## config.mk

```make
export PLATFORM = ihp-sg13g2
export DESIGN_NAME = parport_receiver
export DESIGN_NICKNAME = d
export VERILOG_FILES = /design/src/rtl/parport_receiver.sv
export SDC_FILE = /design/constraint.sdc
export NUM_CORES = 1
export LEC_CHECK = 0
export BUFFER_PORTS_ARGS = -buffer_cell sg13g2_buf_2
export CAP_MARGIN = 20
export CORE_ASPECT_RATIO = 0.7
export CORE_MARGIN = 20
export CORE_UTILIZATION = 50
export CTS_CLUSTER_SIZE = 8
export DETAILED_ROUTE_END_ITERATION = 7
export PLACE_DENSITY = 0.69
export SLEW_MARGIN = 15
export SYNTH_ARGS = -nofsm -noshare
export SYNTH_HDL_FRONTEND = slang
export SYNTH_SLANG_ARGS = --single-unit
```

## constraint.sdc

```tcl
create_clock -name clk -period 1.9 [get_ports clk]
set_input_delay 0.095 -clock clk [delete_from_list [all_inputs] [get_ports clk]]
set_output_delay 0.095 -clock clk [all_outputs]
set_load 0.1 [all_outputs]
```

## src/rtl/parport_receiver.sv

```systemverilog
// parport_receiver: strobe/ack parallel-port sink with odd-parity check and a first-word fall-through byte FIFO
module parport_receiver #(
    parameter int ACK_DELAY  = 2,
    parameter int FIFO_DEPTH = 8,
    parameter int CNT_W      = 4
) (
    input  logic             clk,
    input  logic             reset,
    input  logic [8:0]       din,
    input  logic             strobe,
    output logic             ack,
    output logic [7:0]       rx_data,
    output logic             rx_valid,
    input  logic             rx_ready,
    output logic             parity_err,
    output logic [7:0]       err_count,
    output logic [CNT_W-1:0] fifo_count
);
    localparam int AW = $clog2(FIFO_DEPTH);
    typedef enum logic [2:0] {S_RESYNC, S_IDLE, S_HOLD, S_DELAY, S_ACK} state_t;
    state_t           state_q, state_d;
    logic [8:0]       hold_q, hold_d;
    logic [3:0]       dcnt_q, dcnt_d;
    logic [AW-1:0]    wr_q, wr_d, rd_q, rd_d;
    logic [CNT_W-1:0] cnt_q, cnt_d;
    logic [7:0]       err_q, err_d;
    logic             perr_q, perr_d;
    logic [7:0]       mem [FIFO_DEPTH];
    logic             push, pop;
    always_comb begin
        state_d = state_q;
        hold_d  = hold_q;
        dcnt_d  = dcnt_q;
        err_d   = err_q;
        perr_d  = 1'b0;
        push    = 1'b0;
        pop     = (cnt_q != '0) && rx_ready;
        case (state_q)
            S_RESYNC: state_d = strobe ? S_RESYNC : S_IDLE;
            S_IDLE: begin
                if (strobe) begin
                    hold_d  = din;
                    state_d = S_HOLD;
                end
            end
            S_HOLD: begin
                // a corrupt byte is dropped but still acked so the transmitter never hangs
                if (!(^hold_q)) begin
                    perr_d  = 1'b1;
                    err_d   = err_q + {7'd0, err_q != 8'hff};
                    dcnt_d  = 4'(ACK_DELAY);
                    state_d = S_DELAY;
                end else if (cnt_q != CNT_W'(FIFO_DEPTH) || pop) begin
                    push    = 1'b1;
                    dcnt_d  = 4'(ACK_DELAY);
                    state_d = S_DELAY;
                end
            end
            S_DELAY: begin
                dcnt_d  = dcnt_q - 4'd1;
                state_d = (dcnt_q == 4'd1) ? S_ACK : S_DELAY;
            end
            S_ACK:   state_d = strobe ? S_ACK : S_IDLE;
            default: state_d = S_RESYNC;
        endcase
        wr_d  = wr_q + AW'(push);
        rd_d  = rd_q + AW'(pop);
        cnt_d = cnt_q + CNT_W'(push) - CNT_W'(pop);
    end
    always_ff @(posedge clk or posedge reset) begin
        if (reset) begin
            state_q <= S_RESYNC;
            hold_q  <= '0;
            dcnt_q  <= '0;
            wr_q    <= '0;
            rd_q    <= '0;
            cnt_q   <= '0;
            err_q   <= '0;
            perr_q  <= 1'b0;
        end else begin
            state_q <= state_d;
            hold_q  <= hold_d;
            dcnt_q  <= dcnt_d;
            wr_q    <= wr_d;
            rd_q    <= rd_d;
            cnt_q   <= cnt_d;
            err_q   <= err_d;
            perr_q  <= perr_d;
        end
    end
    always_ff @(posedge clk) begin
        if (push) mem[wr_q] <= hold_q[7:0];
    end
    assign ack        = (state_q == S_ACK);
    assign rx_valid   = (cnt_q != '0);
    assign rx_data    = rx_valid ? mem[rd_q] : 8'h00;
    assign parity_err = perr_q;
    assign err_count  = err_q;
    assign fifo_count = cnt_q;
endmodule

```

======== Yosys cells after proc, flatten, opt, wreduce, memory -nomap -nowiden ========
Memory sizes are Yosys's and may differ from the RTL's.
Cells that the tools add are included.
storage, ports and cells
  bits in registers ....................... 35
  bits in writable memories ............... 64
  input port bits ......................... 13
  output and inout port bits .............. 23
  word-level logic and storage cells ...... 53
  memories kept ........................... 1
memory list
  memory  depth  bits a word  rd ports  clocked after memory_dff  wr ports  line  RTL
  mem     8      8            1         0                         1         28    logic [7:0] mem [FIFO_DEPTH];
operators by class
  add/subtract/negate cells ............... 6
  eq/ne operators ......................... 9
  multiplexer cells ....................... 18
  bitwise logic cells ..................... 1
  reduce and logical (&&, ||, !) cells .... 10
operators by type and width
  kind                                               count
  2-to-1 mux 3 bit                                   5
  one-hot mux 3 bit (5 select lines)                 1
  XOR reduction 9 bit                                1
  adder 8 x 1 -> 8 bit                               1
  2-to-1 mux 1 bit                                   8
  2-to-1 mux 4 bit                                   2
  2-to-1 mux 8 bit                                   1
  != test 8 bit (second input constant)              1
  one-hot mux 4 bit (2 select lines)                 1
  AND reduction 2 bit                                4
  adder 3 x 1 -> 3 bit                               2
  == test 3 x 2 -> 1 bit (second input constant)     2
  adder 4 x 1 -> 4 bit                               1
  == test 4 x 1 -> 1 bit (second input constant)     1
  != test 4 bit (second input constant)              1
  nonzero test 4 bit                                 1
  subtractor 4 x 1 -> 4 bit                          1
  subtractor 4 x 1 -> 4 bit (second input constant)  1
  == test 3 x 1 -> 1 bit (second input constant)     1
  == test 3 bit (second input constant)              1
  logical NOT 3 bit                                  1
  != test 3 bit (second input constant)              1
  != test 2 bit (second input constant)              1
  nonzero test 2 bit                                 1
  3 further kinds                                    3

======== Logic depth before layout (Yosys ltp) ========
Gate-level depths: netlist of run 1.
  depth in word-level cells ............... 8
  gate-level depth with buffers ........... 10
  mapped depth without buffers ............ 7

======== Worst setup path after synthesis of run 1 ========
Ideal clock, no wire load.
  path type ............................... reg2out
  start ................................... reg rd_q[2]
  end ..................................... out rx_data[6]
  data arrival time ....................... 1.737 ns
  required time ........................... 1.805 ns
  path slack .............................. 0.068 ns
  stages on the path, launching flop included .. 6
  path buffers ............................ 2
  cells stage by stage .................... dfrbpq_1 > buf_1 > buf_1 > mux4_1 > nand2b_1 > a21oi_1
between the ends
  cells in the longest elaborated chain, start to end .. 2
RTL lines
  element                  line  RTL
  from (decl)              24    logic [AW-1:0] wr_q, wr_d, rd_q, rd_d;
  from (signal assigned)   85    rd_q <= rd_d;
  memory read (8 x 8 bit)  n/a
  2-to-1 mux 8 bit         96    assign rx_data = rx_valid ? mem[rd_q] : 8'h00;
  to (decl)                12    output logic [7:0] rx_data,
No other way between the ends.

======== Final worst setup path of run 1 ========
  start ................................... reg rd_q[2]
  end ..................................... out rx_data[2]
The elaborated chain is that of the path after synthesis.

==> results of run 1 <==
==> critical path, stage by stage, from the launching register on <==
cell and delay, ps:
dfrbpq_1 350, buf_8 180, buf_2 160, mux4_1 260, nand2_1 50, a21oi_1 70
buf_2 210
==> state kept, by name, indices dropped and copies added, names as in the netlist <==
| register | flops |
|---|---|
| wr_q | 3 |
| rd_q | 3 |
| mem | 64 |
| dcnt_q | 4 |
| err_count | 8 |
| hold_q | 9 |
| state_q | 3 |
| fifo_count | 4 |
| parity_err | 1 |
==> cell usage after synthesis <==
cell type / n / area [sq um]
buf_4: 8 / 116.1
buf_8: 11 / 259.5
and2_1: 4 / 36.29
nand3_1: 6 / 54.43
a21oi_1: 14 / 127.0
xnor2_1: 17 / 246.8
and3_1: 1 / 12.70
xor2_1: 2 / 29.03
mux4_1: 16 / 609.6
nor3_2: 2 / 32.66
o21ai_1: 12 / 108.9
a21o_1: 1 / 12.70
dfrbpq_1: 99 / 4850
nor4_1: 1 / 10.89
mux2_2: 16 / 319.3
nand2_2: 1 / 10.89
a221oi_1: 1 / 14.52
nand4_1: 2 / 21.77
nand2b_1: 13 / 117.9
nor2b_1: 5 / 45.36
buf_1: 10 / 72.58
or4_1: 3 / 43.55
nor3_1: 3 / 27.22
nand3b_1: 1 / 12.70
tiehi: 1 / 7.258
mux2_1: 59 / 1070
nand2_1: 24 / 174.2
nor2_1: 16 / 116.1
inv_1: 11 / 59.88
a22oi_1: 3 / 32.55
or3_1: 3 / 38.10
==> metrics by stage <==
step	cell area, sq um	util [%]	instances	power, uW
after global routing	10220	61.49	505	9678
after CTS	10220	61.49	505	9368
final	10220	61.49	505	9309
after floorplan	9148	-	429	6927
after global placement	9281	55.86	468	7376
after detailed placement	9281	55.86	468	7419
==> power by group <==
part           internal (uW)  switching, uW  total [uW]
clock                   1280            635        1920
combinational           1380           1730        3110
sequential              3880            398        4280
total                   6540           2760        9310
==> path summary, 6_finish.rpt <==
check | depth (start not counted) | from | to
worst max-delay path | 6 | rd_q[2] | rx_data[2]
worst min-delay path | 2 | din[4] | hold_q[4]
worst max register to register | 8 | hold_q[1] | mem[7][7]
worst min register to register | 1 | dcnt_q[3] | dcnt_q[3]
max in group asynchronous | 3 | reset | wr_q[1]
min in group asynchronous | 2 | reset | hold_q[3]
==> kinds of logic after synthesis <==
group / after synthesis
AND/OR/NAND/NOR: 85
multiplexers: 91
flip-flops: 99
other: 1
XOR/XNOR: 19
AO/OA/AOI/OAI: 31
buffers and inverters: 40
==> cell type report <==
class / instances / area [sq um] / share of cell area (%)
tie: 64 / 464.5 / 4.547
timing repair buffer: 75 / 694.9 / 6.803
clock inverter: 13 / 70.76 / 0.6927
multi-input combinational: 226 / 3326 / 32.56
clock buffer: 17 / 749.3 / 7.336
inverter: 11 / 59.88 / 0.5861
sequential: 99 / 4850 / 47.48
==> layer usage <==
layer / global-route usage (%) / routed length [um] / vias up
Metal5: 0 / 0 / -
Metal4: 0 / 80 / 0
Metal3: 12.02 / 6919 / 10
Metal2: 14.88 / 7136 / 1318
Metal1: - / - / 1572
==> results.sh, run 1 <==
export IMPL_ctsResizeCount=0
export IMPL_cp_max_fo=8
export IMPL_final_cell_mix="dfrbpq_1 (99), tiehi (64), mux2_1 (59)"
export IMPL_timing_fmax_ghz=0.5957
export IMPL_grt_pass1_vias=3258
export IMPL_violations="fanout limit"
export IMPL_cts_buffer_depth=2
export IMPL_max_cap_viol_count=0
export IMPL_coreArea_sq_um=16610
export IMPL_overflow=0
export IMPL_antenna_found_initial=0
export IMPL_rows=28
export IMPL_drv_fanout=1
export IMPL_ant_nets=0
export IMPL_fp_dieW_um=197.6
export IMPL_hold_violations=0
export IMPL_io_buffers=35
export IMPL_synth_comb_area_leader="multiplexers"
export IMPL_synth_seq_area_share_pct=55.80
export IMPL_rsz0062_at_grt="false"
export IMPL_route_vias_total=2900
export IMPL_skew_ps=4.342
export IMPL_num_antenna_cells=0
export IMPL_start_kind="flop"
export IMPL_detailedPlace_worstSlack_ps=285.7
export IMPL_synth_cells=366
export IMPL_yosys_area_share_simple_pct=8.685
export IMPL_grt_max_degree=17
export IMPL_slew_headroom_pct=86.10
export IMPL_arrival_ps=1580
export IMPL_grt_usage_pct=6.646
export IMPL_finalSetupViolCount=0
export IMPL_avgSynthCellArea_sq_um=23.75
export IMPL_end_kind="output pin"
export IMPL_synth_seq_cells=99
export IMPL_synth_compound_area_share_pct=3.402
export IMPL_cts_tree="done"
export IMPL_hold_path_class="input pin to flop"
export IMPL_drt_total_wl_um=14140
export IMPL_drt_iter0_markers=118
export IMPL_fin_ws_ps=221.4
export IMPL_critPathRequiredTime_ps=1800
export IMPL_whs_ps=6.057
export IMPL_wl_per_cell_um=27.99
export IMPL_clk_latency_ps=300
export IMPL_drt_drc_violations_left=0
export IMPL_vdd_ir_drop_max_mv=16.44
export IMPL_syn_area_sq_um=8691
export IMPL_report_final_slew_viol_count=0
export IMPL_worst_pin_slew_ps=348.5
export IMPL_initial_core_util_pct=52.32
export IMPL_postCtsSetupBuffers=0
export IMPL_grt_pass1_wl_um=21770
export IMPL_ys_types=31
export IMPL_viasPerCell=5.743
export IMPL_drt_pre_antenna_iters=4
export IMPL_drive_above_1_share_pct=15.05
export IMPL_cts_sinks=99
export IMPL_p_leak_uw=0.4699
export IMPL_synth_mux_area_share_pct=23.01
export IMPL_rrSetupSlack_ps=260
export IMPL_num_io_pins=36
export IMPL_cts_clk_slew_worst_paths_ps=30
export IMPL_p_per_area_nw_per_um2=911.3
export IMPL_layout_commonest_cell="dfrbpq_1"
export IMPL_routabilityCongestion=0.4708
export IMPL_dieArea_sq_um=29700
export IMPL_dp_hpwl_um=10600
export IMPL_die_height_um=150.3
export IMPL_h_tree_depth=4
export IMPL_critical_path_class="flop to output pin"
export IMPL_synth_xor_area_share_pct=3.173
export IMPL_fin_tns_setup_ps=0
export IMPL_nets=507
export IMPL_outcome="complete, but fails checks"
export IMPL_min_period_over_period_pct=88.35
export IMPL_taps=0
export IMPL_fill_cells=803
export IMPL_fin_crit_ps=1679
export IMPL_cts_buffers=17
export IMPL_synthToLayoutAreaGrowth_pct=17.54
export IMPL_yosysWarnings=1
export IMPL_cts_root_buf="buf_8"
export IMPL_hold_buffers=7
No activity file was read; power rests on OpenSTA's default activity.
==> inputs of run 2 (changes only) <==
--- a/config.mk
+++ b/config.mk
@@ -12,6 +12,7 @@
 export CORE_UTILIZATION = 50
 export CTS_CLUSTER_SIZE = 8
 export DETAILED_ROUTE_END_ITERATION = 7
+export MAX_ROUTING_LAYER = Metal4
 export PLACE_DENSITY = 0.69
 export SLEW_MARGIN = 15
 export SYNTH_ARGS = -nofsm -noshare
==> run 2 against run 1 <==
Compared with the run above: the flow still finishes with violations (fanout limit); clock power about the same; register-to-register slack hardly changed; design area stayed put; non-clock buffer count did not move; critical path type unchanged; critical endpoint unchanged; first-iteration DRC count rose by 14%.
==> results.sh, run 2 (same netlist as run 1, synthesis figures left out) <==
export IMPL_outcome="complete, but fails checks"
export IMPL_violations="fanout limit"
export IMPL_fin_ws_ps=229.6
export IMPL_grt_usage_pct=9.297
export IMPL_reg2reg_depth=8
export IMPL_num_io_pins=36
export IMPL_layout_commonest_cell="dfrbpq_1"
export IMPL_wl_per_cell_um=27.99
export IMPL_drt_iter0_markers=135
export IMPL_rsz0062_at_grt="false"
export IMPL_end_kind="output pin"
export IMPL_top_register="mem"
export IMPL_rows=28
export IMPL_initial_core_util_pct=52.32
export IMPL_critical_path_class="flop to output pin"
export IMPL_hold_path_class="input pin to flop"
export IMPL_metal2_length_um=7155
export IMPL_overflow=0
export IMPL_regArea_sq_um=4850
export IMPL_multi_input_area_sq_um=3326
export IMPL_finalSetupViolCount=0
export IMPL_cp_slowest_cell="dfrbpq_1"
export IMPL_worst_pin_slew_ps=343.7
export IMPL_ant_nets=0
export IMPL_dieArea_sq_um=29700
export IMPL_switching_power_uw=2768
export IMPL_viasPerCell=5.820
export IMPL_grt_pass1_vias=3269
export IMPL_worstPathCellList="buf_8, buf_2, mux4_1, nand2_1, a21oi_1, buf_2"
export IMPL_cts_tree="done"
export IMPL_final_core_util_pct=61.49
export IMPL_fp_dieW_um=197.6
export IMPL_crit_top_cell="buf_2"
export IMPL_synthToLayoutAreaGrowth_pct=17.54
export IMPL_reg2reg_to="mem[7][5]"
export IMPL_io_buffers=35
export IMPL_cts_root_buf="buf_8"
export IMPL_nets=507
export IMPL_grt_max_degree=17
export IMPL_drt_pre_antenna_iters=4
export IMPL_arrival_ps=1580
export IMPL_final_cell_mix="dfrbpq_1 (99), tiehi (64), mux2_1 (59)"
export IMPL_max_cap_viol_count=0
export IMPL_die_height_um=150.3
export IMPL_cts_buffer_depth=2
export IMPL_path_buf_inv=3
export IMPL_cts_buffers=17
export IMPL_cp_max_fo=8
export IMPL_crit_start="rd_q[2]"
export IMPL_internal_power_uw=6544
export IMPL_p_sw_share_pct=29.72
export IMPL_seq_power_share_pct=46.0
export IMPL_vdd_ir_drop_max_mv=16.46
export IMPL_skew_ps=6.281
export IMPL_cp_top_family="buffers and inverters"
export IMPL_antenna_found_initial=0
export IMPL_cts_sinks=99
export IMPL_drt_total_wl_um=14130
export IMPL_taps=0
export IMPL_rrSetupSlack_ps=270
export IMPL_drive_above_1_share_pct=15.05
export IMPL_detailedPlace_worstSlack_ps=285.7
export IMPL_metal4_length_um=113
export IMPL_drt_drc_violations_left=0
export IMPL_crit_cells=6
export IMPL_clk_latency_ps=300
export IMPL_final_area_sq_um=10220
export IMPL_num_antenna_cells=0
export IMPL_timing_fmax_ghz=0.5987
export IMPL_power_share_clock_pct=20.6
export IMPL_largest_register_ffs=64
export IMPL_h_tree_depth=4
export IMPL_dp_hpwl_um=10600
export IMPL_coreArea_sq_um=16610
export IMPL_p_per_area_nw_per_um2=911.6
export IMPL_p_comb_share_pct=33.4
export IMPL_grt_pass1_wl_um=21870
export IMPL_hold_start="din[4]"
export IMPL_drv_fanout=1
export IMPL_p_leak_uw=0.4699
export IMPL_fill_cells=803
export IMPL_routabilityCongestion=0.5790
export IMPL_r2r_start="hold_q[1]"
export IMPL_ctsResizeCount=0
export IMPL_slew_headroom_pct=86.29
export IMPL_report_final_slew_viol_count=0
export IMPL_fin_crit_ps=1670
export IMPL_cts_clk_slew_worst_paths_ps=30
export IMPL_fin_tns_setup_ps=0
export IMPL_cp_slowest_stage_delay_ps=350
export IMPL_hold_violations=0
export IMPL_critPathRequiredTime_ps=1800
export IMPL_wl_metal3_um=6865
export IMPL_start_kind="flop"
export IMPL_endpoint="rx_data[2]"
export IMPL_route_vias_total=2939
export IMPL_placedInstanceArea_sq_um=9281
export IMPL_min_period_over_period_pct=87.91
## run 2: worst min path at each step
stage / cells past startpoint / endpoint
finish: 2 / hold_q[4]
global route: 2 / hold_q[4]
CTS: 2 / hold_q[4]
detailed placement: 2 / hold_q[2]
global placement: 1 / err_count[5]
floorplan: 2 / state_q[2]
## run 2: area by class of cell
class,count,area share (%)
clock buffer,17,7.336
clock inverter,13,0.6927
inverter,11,0.5861
multi-input combinational,226,32.56
sequential,99,47.48
tie,64,4.547
timing repair buffer,75,6.803
## run 2: routing by layer
| layer | share of wire (%) | track usage, % |
|---|---|---|
| Metal5 | 0 | - |
| Metal4 | 0.80 | 0 |
| Metal3 | 49 | 11.83 |
| Metal2 | 51 | 15.21 |
## run 2: metrics by stage
stage	power [uW]	hold slack, ps	std cells
floorplan	6927	190.6	429
detailed placement	7419	286.4	468
finish	9313	6.472	505
CTS	9368	1.033	505
global route	9680	11.92	505
global placement	7376	280.3	468
## run 2: power groups by stage
stage          logic, uW  registers, uW  clock network, uW
2_1_floorplan       2560           4370                  0
3_3_place_gp        3080           4300                  0
3_5_place_dp        3110           4310                  0
4_1_cts             3150           4290               1940
5_1_grt             3320           4350               2010
6_report            3110           4280               1920
## run 2: repair_timing
action,4_1_cts,5_1_grt
endpoints found under the hold margin,7,0
setup buffers,0,0
hold buffers,7,0
